$ cat config.mk
export PLATFORM = ihp-sg13g2
export DESIGN_NAME = wb_queue
export DESIGN_NICKNAME = d
export VERILOG_FILES = /design/src/rtl/wb_queue_pkg.sv /design/src/rtl/wb_fwd_match.sv /design/src/rtl/wb_queue.sv
export SDC_FILE = /design/constraint.sdc
export NUM_CORES = 1
export LEC_CHECK = 0
export BUFFER_PORTS_ARGS = -buffer_cell sg13g2_buf_2
export CORE_ASPECT_RATIO = 1.5
export CORE_MARGIN = 20
export CORE_UTILIZATION = 65
export CTS_CLUSTER_SIZE = 7
export DETAILED_ROUTE_END_ITERATION = 12
export PLACE_DENSITY_LB_ADDON = 0.2
export SLEW_MARGIN = 10
export SYNTH_ARGS = -nofsm -noshare
export SYNTH_HDL_FRONTEND = slang
export SYNTH_SLANG_ARGS = --single-unit
export TNS_END_PERCENT = 50
$ cat constraint.sdc
create_clock -name clk -period 3.78 [get_ports clk]
set_input_delay 0.189 -clock clk [delete_from_list [all_inputs] [get_ports clk]]
set_output_delay 0.189 -clock clk [all_outputs]
set_load 0.02 [all_outputs]
$ cat src/rtl/wb_queue_pkg.sv
// Shared constants for the write-back path. DataWidth and RegNumWidth match
// the integer register file so both blocks agree on the write-port shape.
package wb_queue_pkg;

  localparam int unsigned DataWidth    = 32;
  localparam int unsigned RegNumWidth  = 5;
  localparam int unsigned DefaultDepth = 4;

endpackage : wb_queue_pkg

$ cat src/rtl/wb_fwd_match.sv
// Youngest-match forwarding lookup over the write-back queue entries.
// Ports:
//   ent_rd_i / ent_data_i : entry storage (destination index, data)
//   ent_vld_i             : per-entry occupied mask
//   head_i                : index of the oldest entry
//   num_i                 : register index to look up (0 never hits)
//   hit_o / data_o        : match found / data of youngest match (0 on miss)
module wb_fwd_match
  import wb_queue_pkg::*;
#(
  parameter int unsigned DEPTH         = DefaultDepth,
  parameter int unsigned DATA_WIDTH    = DataWidth,
  parameter int unsigned REG_NUM_WIDTH = RegNumWidth,
  localparam int unsigned PtrWidth     = $clog2(DEPTH)
) (
  input  logic [REG_NUM_WIDTH-1:0] ent_rd_i   [DEPTH],
  input  logic [DATA_WIDTH-1:0]    ent_data_i [DEPTH],
  input  logic [DEPTH-1:0]         ent_vld_i,
  input  logic [PtrWidth-1:0]      head_i,
  input  logic [REG_NUM_WIDTH-1:0] num_i,
  output logic                     hit_o,
  output logic [DATA_WIDTH-1:0]    data_o
);

  logic [PtrWidth-1:0] idx;

  // Scan oldest to youngest; a later match overrides, so the youngest wins.
  always_comb begin
    hit_o  = 1'b0;
    data_o = '0;
    idx    = '0;
    for (int unsigned i = 0; i < DEPTH; i++) begin
      idx = head_i + PtrWidth'(i);
      if (ent_vld_i[idx] && (ent_rd_i[idx] == num_i) && (num_i != '0)) begin
        hit_o  = 1'b1;
        data_o = ent_data_i[idx];
      end
    end
  end

endmodule : wb_fwd_match

$ cat src/rtl/wb_queue.sv
// In-order write-back queue between the ALU / load unit and the register
// file's single write port, with two forwarding lookup ports.
// Ports:
//   clk, reset                    : clock, synchronous active-high reset
//   ld_valid/ld_rd/ld_data/ld_ready     : load result handshake (older)
//   alu_valid/alu_rd/alu_data/alu_ready : ALU result handshake (younger)
//   wr_en/wr_num/wr_data          : register-file write, driven from the head
//   fwd_num*/fwd_hit*/fwd_data*   : forwarding lookups over pending writes
//   count                         : occupied entries
module wb_queue
  import wb_queue_pkg::*;
#(
  parameter int unsigned DEPTH         = DefaultDepth,
  parameter int unsigned DATA_WIDTH    = DataWidth,
  parameter int unsigned REG_NUM_WIDTH = RegNumWidth,
  localparam int unsigned PtrWidth     = $clog2(DEPTH),
  localparam int unsigned CntWidth     = $clog2(DEPTH) + 1
) (
  input  logic                     clk,
  input  logic                     reset,
  input  logic                     ld_valid,
  input  logic [REG_NUM_WIDTH-1:0] ld_rd,
  input  logic [DATA_WIDTH-1:0]    ld_data,
  output logic                     ld_ready,
  input  logic                     alu_valid,
  input  logic [REG_NUM_WIDTH-1:0] alu_rd,
  input  logic [DATA_WIDTH-1:0]    alu_data,
  output logic                     alu_ready,
  output logic                     wr_en,
  output logic [REG_NUM_WIDTH-1:0] wr_num,
  output logic [DATA_WIDTH-1:0]    wr_data,
  input  logic [REG_NUM_WIDTH-1:0] fwd_num0,
  input  logic [REG_NUM_WIDTH-1:0] fwd_num1,
  output logic                     fwd_hit0,
  output logic                     fwd_hit1,
  output logic [DATA_WIDTH-1:0]    fwd_data0,
  output logic [DATA_WIDTH-1:0]    fwd_data1,
  output logic [CntWidth-1:0]      count
);

  logic [PtrWidth-1:0]      head_q, head_d, tail_q, tail_d, alu_slot_c;
  logic [CntWidth-1:0]      count_q, count_d;
  logic [DEPTH-1:0]         vld_q, vld_d;
  logic [REG_NUM_WIDTH-1:0] rd_q   [DEPTH];
  logic [REG_NUM_WIDTH-1:0] rd_d   [DEPTH];
  logic [DATA_WIDTH-1:0]    data_q [DEPTH];
  logic [DATA_WIDTH-1:0]    data_d [DEPTH];
  logic                     ld_push_c, alu_push_c, pop_c;

  // Readiness looks at count only; a same-cycle drain earns no credit.
  assign ld_ready  = !reset && (count_q < CntWidth'(DEPTH));
  assign alu_ready = !reset && ((count_q < CntWidth'(DEPTH - 1)) ||
                     ((count_q == CntWidth'(DEPTH - 1)) && !(ld_valid && (ld_rd != '0))));

  // Writes to x0 complete the handshake but are dropped here.
  assign ld_push_c  = ld_valid && ld_ready && (ld_rd != '0);
  assign alu_push_c = alu_valid && alu_ready && (alu_rd != '0);
  assign pop_c      = (count_q != '0);

  // The load is older, so it takes the tail slot and the ALU result follows.
  assign alu_slot_c = tail_q + PtrWidth'(ld_push_c);

  assign wr_en   = pop_c;
  assign wr_num  = pop_c ? rd_q[head_q]   : '0;
  assign wr_data = pop_c ? data_q[head_q] : '0;
  assign count   = count_q;

  // Next-state for pointers, occupancy and entry payloads.
  always_comb begin
    head_d  = head_q;
    tail_d  = tail_q + PtrWidth'(ld_push_c) + PtrWidth'(alu_push_c);
    count_d = count_q + CntWidth'(ld_push_c) + CntWidth'(alu_push_c) - CntWidth'(pop_c);
    vld_d   = vld_q;
    rd_d    = rd_q;
    data_d  = data_q;
    if (pop_c) begin
      head_d        = head_q + PtrWidth'(1);
      vld_d[head_q] = 1'b0;
    end
    if (ld_push_c) begin
      vld_d[tail_q]  = 1'b1;
      rd_d[tail_q]   = ld_rd;
      data_d[tail_q] = ld_data;
    end
    if (alu_push_c) begin
      vld_d[alu_slot_c]  = 1'b1;
      rd_d[alu_slot_c]   = alu_rd;
      data_d[alu_slot_c] = alu_data;
    end
  end

  // Control state; reset discards every pending entry.
  always_ff @(posedge clk) begin
    if (reset) begin
      head_q  <= '0;
      tail_q  <= '0;
      count_q <= '0;
      vld_q   <= '0;
    end else begin
      head_q  <= head_d;
      tail_q  <= tail_d;
      count_q <= count_d;
      vld_q   <= vld_d;
    end
  end

  // Payload storage; contents are only observed through the valid mask.
  always_ff @(posedge clk) begin
    rd_q   <= rd_d;
    data_q <= data_d;
  end

  wb_fwd_match #(
    .DEPTH        (DEPTH),
    .DATA_WIDTH   (DATA_WIDTH),
    .REG_NUM_WIDTH(REG_NUM_WIDTH)
  ) u_fwd0 (
    .ent_rd_i  (rd_q),
    .ent_data_i(data_q),
    .ent_vld_i (vld_q),
    .head_i    (head_q),
    .num_i     (fwd_num0),
    .hit_o     (fwd_hit0),
    .data_o    (fwd_data0)
  );

  wb_fwd_match #(
    .DEPTH        (DEPTH),
    .DATA_WIDTH   (DATA_WIDTH),
    .REG_NUM_WIDTH(REG_NUM_WIDTH)
  ) u_fwd1 (
    .ent_rd_i  (rd_q),
    .ent_data_i(data_q),
    .ent_vld_i (vld_q),
    .head_i    (head_q),
    .num_i     (fwd_num1),
    .hit_o     (fwd_hit1),
    .data_o    (fwd_data1)
  );

endmodule : wb_queue

==> impl_metrics.tcl, run 1 <==
set metrics [dict create \
    cp_cell_sequence "buf_1, mux4_1, xor2_1, nor4_1, nand4_1, and2_1, buf_1, buf_1, a221oi_1, buf_2" \
    die_area_mm2 0.05597 \
    worst_slew_pin_slew_ns 0.4465 \
    wl_per_cell_um 28.91 \
    syn_to_final_growth_pct 12.07 \
    p_per_area_mw_per_mm2 294.5 \
    synthesis.area_mm2 0.02494 \
    die_h_um 279.9 \
    avgSynthCellArea_um2 14.73 \
    slew_viol_final 0 \
    fp.dieW_um 200.0 \
    finalSetupTns_ns 0 \
    antenna_left 0 \
    drt-total-wl_um 60450 \
    layout-drive-gt1-share 0.1243 \
    grt_pass1_wl_um 91940 \
    layout_commonest_cell "o21ai_1" \
    rsz0062_at_grt "no" \
    core.rowCount 62 \
    avgViaCountPerCell 6.597 \
    hold_viol 0 \
    slew_headroom 0.8219 \
    multiInputGateArea_mm2 0.01363 \
    drv_fanout 1 \
    hold_class "input pin to flip-flop" \
    cpMostUsedCell "buf_1" \
    whs_path_depth 3 \
    cp.required_ns 3.59 \
    maxCapViolCount 0 \
    clk_path_buf_depth 3 \
    r2r_end "data_q[83]" \
    path_delay_family "simple AND/OR/NAND/NOR gates" \
    slowest_delay_ns 0.43 \
    status "finished with violations" \
    yosys.area.top_type_share 0.3123 \
    cellLeakagePower_uw 0.7544 \
    syn_inst 1693 \
    skew_ns 0.009855 \
    postCtsResizedCells 0 \
    path_clk_slew_ns 0.02 \
    grt_max_degree 17 \
    cts_tree "built" \
    reg2reg_slack_ns 1.79 \
    root_buffer "buf_8" \
    layout_min_cycle_time_ns 3.371 \
    grt_usage 0.1417 \
    drcViolationCount 0 \
    crit_path_max_fanout 8 \
    gr-total-overflow 0 \
    ff_latch_area_mm2 0.007789 \
    whs_endpoint "data_q[29]" \
    firstDrtPassIters 5 \
    critPathKind "flip-flop to primary output" \
    hp-start "alu_data[29]" \
    critPathArrivalTime_ns 3.18 \
    violations "max-fanout violations" \
    io_pins 197 \
    seq_area_frac_synth 0.3123 \
    synth_top_area_cell "dfrbpq_1" \
    layout_common_cells "281 x o21ai_1, 246 x nand2_1, 196 x buf_2" \
    place_hpwl_um 48350 \
    period_share 0.8918 \
    design_area_mm2 0.02796 \
    cts_made_buffers 49 \
    ys_seq_elements 159 \
    setup_viol 0 \
    clock_latency_ns 0.38 \
    ir_worst_vdd_mv 4.606 \
    route.vias.total 13790 \
    end_kind "primary output" \
    fin_nets 2180 \
    critPathBufInv 4 \
    synthDistinctLibCells 39 \
    max_freq_ghz 0.2966 \
    reg2reg_depth 9 \
    antenna_found_initial 0 \
    grt_pass1_vias 13200 \
    synth_area_leaders "dfrbpq_1 31%, mux2_1 12%, o21ai_1 10%" \
    cp_slowest_cell "nand4_1" \
    place_area_mm2 0.02641 \
    yosysWarningCount 1 \
    cp-start-kind "flip-flop" \
    drt_iter0_drc 1124 \
    routabilityCongestion 0.5694 \
    clock-sinks 159 \
    post-route-util 0.7485 \
    finalPower_uw 8233 \
    start_util 0.6679 \
    core_mm2 0.03735 \
    nWellTaps 0 \
    portBuffers 196 \
    num-fill-cells 1760 \
    cts_max_level 5 \
    rr_startpoint "count[2]" \
    antennaDiodeCount 0 \
]
[state kept, by name (all words and copies together) (netlist names)]
signal and flops:
rd_q 20, head_q 2, vld_q 4, data_q 128, tail_q 2, count 3
[report_power, final]
group | internal [uW] | switching [uW]
clock network | 1260 | 593
registers | 3230 | 303
logic | 1280 | 1580
[through the flow]
step           setup WS (ns)  hold slack (ns)  instances
4_1_cts               0.4432        0.0005910       2091
6_report              0.4088          0.03359       2091
5_1_grt               0.2235         0.007988       2091
3_3_place_gp           1.009           0.2886       2039
2_1_floorplan          1.981           0.2497       1851
3_5_place_dp          0.8675           0.2931       2039
[metal layers]
| layer | global-route usage | wire length (um) | up-vias |
|---|---|---|---|
| Metal5 | 0 | 12 | - |
| Metal4 | 0.01030 | 5508 | 8 |
| Metal3 | 0.2121 | 25820 | 835 |
| Metal2 | 0.3613 | 29110 | 6225 |
| Metal1 | - | - | 6726 |
[area by class of cell]
class,instances,area share
sequential,159,0.2786
clock buffer,49,0.05380
multi-input combinational,1211,0.4875
inverter,120,0.02343
tie,159,0.04128
clock inverter,1,0.0001947
timing repair buffer,392,0.1151
[kinds of logic after synthesis]
kind of cell / share of synthesized area
buf+inv: 0.1411
xor+xnor: 0.02619
compound gates: 0.2088
mux: 0.1506
flops: 0.3123
simple gates: 0.1607
other cells: 0.0002910
[Yosys cell counts, drive strengths merged]
library cell,number
a21o,2
a21oi,13
a221oi,61
a22oi,149
and2,67
and3,1
and4,4
buf,202
dfrbpq,159
inv,120
mux2,165
mux4,20
nand2,246
nand2b,1
nand3,3
nand3b,34
nand4,5
nor2,75
nor2b,6
nor3,10
nor4,9
o21ai,281
or2,8
or4,6
tiehi,1
xnor2,25
xor2,20
[how the worst max path moves through the flow]
stage,from,end,slack [ns],depth (start not counted)
after floorplan,head_q[1],fwd_data1[10],1.98,12
after global placement,head_q[0],fwd_data1[9],1.01,10
after detailed placement,head_q[0],fwd_data1[8],0.87,10
after CTS,head_q[0],fwd_data1[8],0.44,10
after global routing,head_q[0],fwd_data1[6],0.22,10
final,head_q[0],fwd_data1[8],0.41,10
[worst min-delay path, cell delays in order]
cell and delay [ns]:
buf_2 0.07, a22oi_1 0.05, nand2_1 0.03
[timing repair]
action	in CTS	in global routing
hold buffers	2	0
setup buffers	0	0
endpoints found under the hold margin	5	0
(Power assumes the default switching activity.)
==> inputs of run 2 (changes only) <==
--- a/config.mk
+++ b/config.mk
@@ -5,7 +5,7 @@
 export SDC_FILE = /design/constraint.sdc
 export NUM_CORES = 1
 export LEC_CHECK = 0
-export BUFFER_PORTS_ARGS = -buffer_cell sg13g2_buf_2
+export BUFFER_PORTS_ARGS = -buffer_cell sg13g2_buf_4
 export CORE_ASPECT_RATIO = 1.5
 export CORE_MARGIN = 20
 export CORE_UTILIZATION = 65
==> run 2 against run 1 <==
The run still ends with max-fanout violations unresolved. Critical path depth grew 2. Global-route usage grew 0.56 points. Maximum frequency grew 3.7%. Final area grew 4.0%. Non-clock buffer count grew 2. Cell count is essentially flat. Highest routed layer unchanged.
==> impl_metrics.tcl, run 2 (same netlist as run 1, synthesis figures left out) <==
set metrics [dict create \
    cts_setup_buffers 0 \
    hold_viol 0 \
    core_mm2 0.03735 \
    layout_common_cells "281 x o21ai_1, 246 x nand2_1, 196 x buf_4" \
    layout_commonest_cell "o21ai_1" \
    p_seq_frac 0.423 \
    fp.dieW_um 200.0 \
    drv_fanout 1 \
    drcViolationCount 0 \
    grt_usage 0.1473 \
    rsz0062_at_grt "no" \
    gr-total-overflow 0 \
    postCtsResizedCells 0 \
    dp_cells 2037 \
    clk_path_buf_depth 3 \
    cp.required_ns 3.59 \
    root_buffer "buf_8" \
    route.vias.total 14200 \
    antenna_found_initial 0 \
    worst_slew_pin_slew_ns 0.4323 \
    whs_endpoint "data_q[103]" \
    slew_viol_final 0 \
    r2r_end "data_q[38]" \
    whs_path_depth 3 \
    antenna_left 0 \
    finalSetupTns_ns 0 \
    status "finished with violations" \
    critPathKind "flip-flop to primary output" \
    place_hpwl_um 50090 \
    cts_tree "built" \
    p_int_uw 5852 \
    reg2reg_slack_ns 1.76 \
    layout_min_cycle_time_ns 3.251 \
    routabilityCongestion 0.5724 \
    antennaDiodeCount 0 \
    start_util 0.6679 \
    setup_viol 0 \
    largest_reg_flops 128 \
    cp-start-kind "flip-flop" \
    violations "max-fanout violations" \
    clock-sinks 159 \
    fin_nets 2182 \
    critPathArrivalTime_ns 3.06 \
    reg2reg_depth 9 \
    slowest_delay_ns 0.44 \
    hold_class "input pin to flip-flop" \
    swShare 0.3001 \
    avgViaCountPerCell 6.786 \
    layout.cells.non_filler 2093 \
    switching_power_uw 2509 \
    slew_headroom 0.8276 \
    grt_pass1_vias 13390 \
    grt_max_degree 17 \
    hp-start "alu_data[7]" \
    cellLeakagePower_uw 0.7242 \
    cts_made_buffers 49 \
    cp_slowest_cell "nand4_1" \
    period_share 0.8600 \
    path_clk_slew_ns 0.03 \
    cpMostUsedCell "buf_1" \
    grt_pass1_wl_um 95080 \
    combinationalPowerShare 0.357 \
    nWellTaps 0 \
    drt_iter0_drc 1331 \
    critPathBufInv 7 \
    top_regs "data_q (128), rd_q (20), vld_q (4)" \
    die_h_um 279.9 \
    regMostFlops "data_q" \
    maxCapViolCount 0 \
    max_freq_ghz 0.3076 \
    p_per_area_mw_per_mm2 287.6 \
    crit_path_max_fanout 8 \
    path_delay_family "buffers and inverters" \
    cp_cell_sequence "buf_1, buf_1, mux4_1, xor2_1, nor4_1, nand4_1, buf_2, buf_1, buf_1, buf_1, a221oi_1, buf_4" \
    syn_to_final_growth_pct 16.57 \
    p_clk_frac 0.220 \
    die_area_mm2 0.05597 \
    drt-total-wl_um 63090 \
    ir_worst_vdd_mv 11.94 \
    skew_ns 0.005896 \
    cts_max_level 5 \
    finalPower_uw 8362 \
    clock_latency_ns 0.37 \
    layout-drive-gt1-share 0.1252 \
    wl_per_cell_um 30.14 \
    io_pins 197 \
    portBuffers 196 \
    core.rowCount 62 \
    end_kind "primary output" \
    firstDrtPassIters 5 \
    rr_startpoint "count[2]" \
]
==> run 2: cell count changes in the layout (fill, tap and decap cells not counted), sizes merged <==
cell | previous run | this run
dlygate4sd3 | 2 | 6
buf | 439 | 437
==> run 2: worst max path at each step <==
stage	cells past startpoint	start	end	slack, ns
global route	14	head_q[1]	fwd_data1[13]	0.24
finish	12	head_q[0]	fwd_data1[17]	0.53
CTS	14	head_q[1]	fwd_data1[13]	0.51
global placement	14	head_q[1]	fwd_data1[13]	1.07
floorplan	12	head_q[1]	fwd_data1[10]	1.98
detailed placement	14	head_q[1]	fwd_data1[13]	0.94
==> run 2: stage by stage <==
stage          hold slack [ns]  setup WS [ns]    util  area [um2]
6_report               0.02632         0.5294  0.7786       29080
4_1_cts              0.0002533         0.5117  0.7781       29060
3_5_place_dp            0.2915         0.9376  0.7355       27470
3_3_place_gp            0.2870          1.066  0.7355       27470
2_1_floorplan           0.2497          1.981       -       26090
5_1_grt               0.005365         0.2356  0.7786       29080
==> run 2: what timing repair did <==
action | in CTS | in global routing
hold buffers | 5 | 1
endpoints found under the hold margin | 9 | 1
setup endpoints to repair | 0 | 0
==> run 2: power by group through the flow <==
stage	Combinational (uW)	Clock, uW	Sequential, uW
3_5_place_dp	2900	0	3540
3_3_place_gp	2800	0	3500
4_1_cts	2940	1840	3530
5_1_grt	3210	1910	3590
6_report	2990	1840	3540
2_1_floorplan	2300	0	3400
==> run 2: worst min-delay path, cell delays in order <==
cell and delay, ns:
buf_4 0.06, a22oi_1 0.06, o21ai_1 0.05
==> run 2: cell type report <==
| type | count | area, um2 |
|---|---|---|
| Multi-Input combinational cell | 1211 | 13630 |
| Timing Repair Buffer | 394 | 4340 |
| Fill cell | 1622 | 8270 |
| Inverter | 120 | 655.0 |
| Sequential cell | 159 | 7789 |
| Tie cell | 159 | 1154 |
| Clock buffer | 49 | 1504 |
| Clock inverter | 1 | 5.443 |
==> run 2: per-layer routing <==
metal   up-vias  track usage  wire length, um
Metal1     6728            -                -
Metal2     6487       0.3882            30630
Metal3      978       0.2079            25680
Metal4       10      0.01418             6737
Metal5        -            0               35
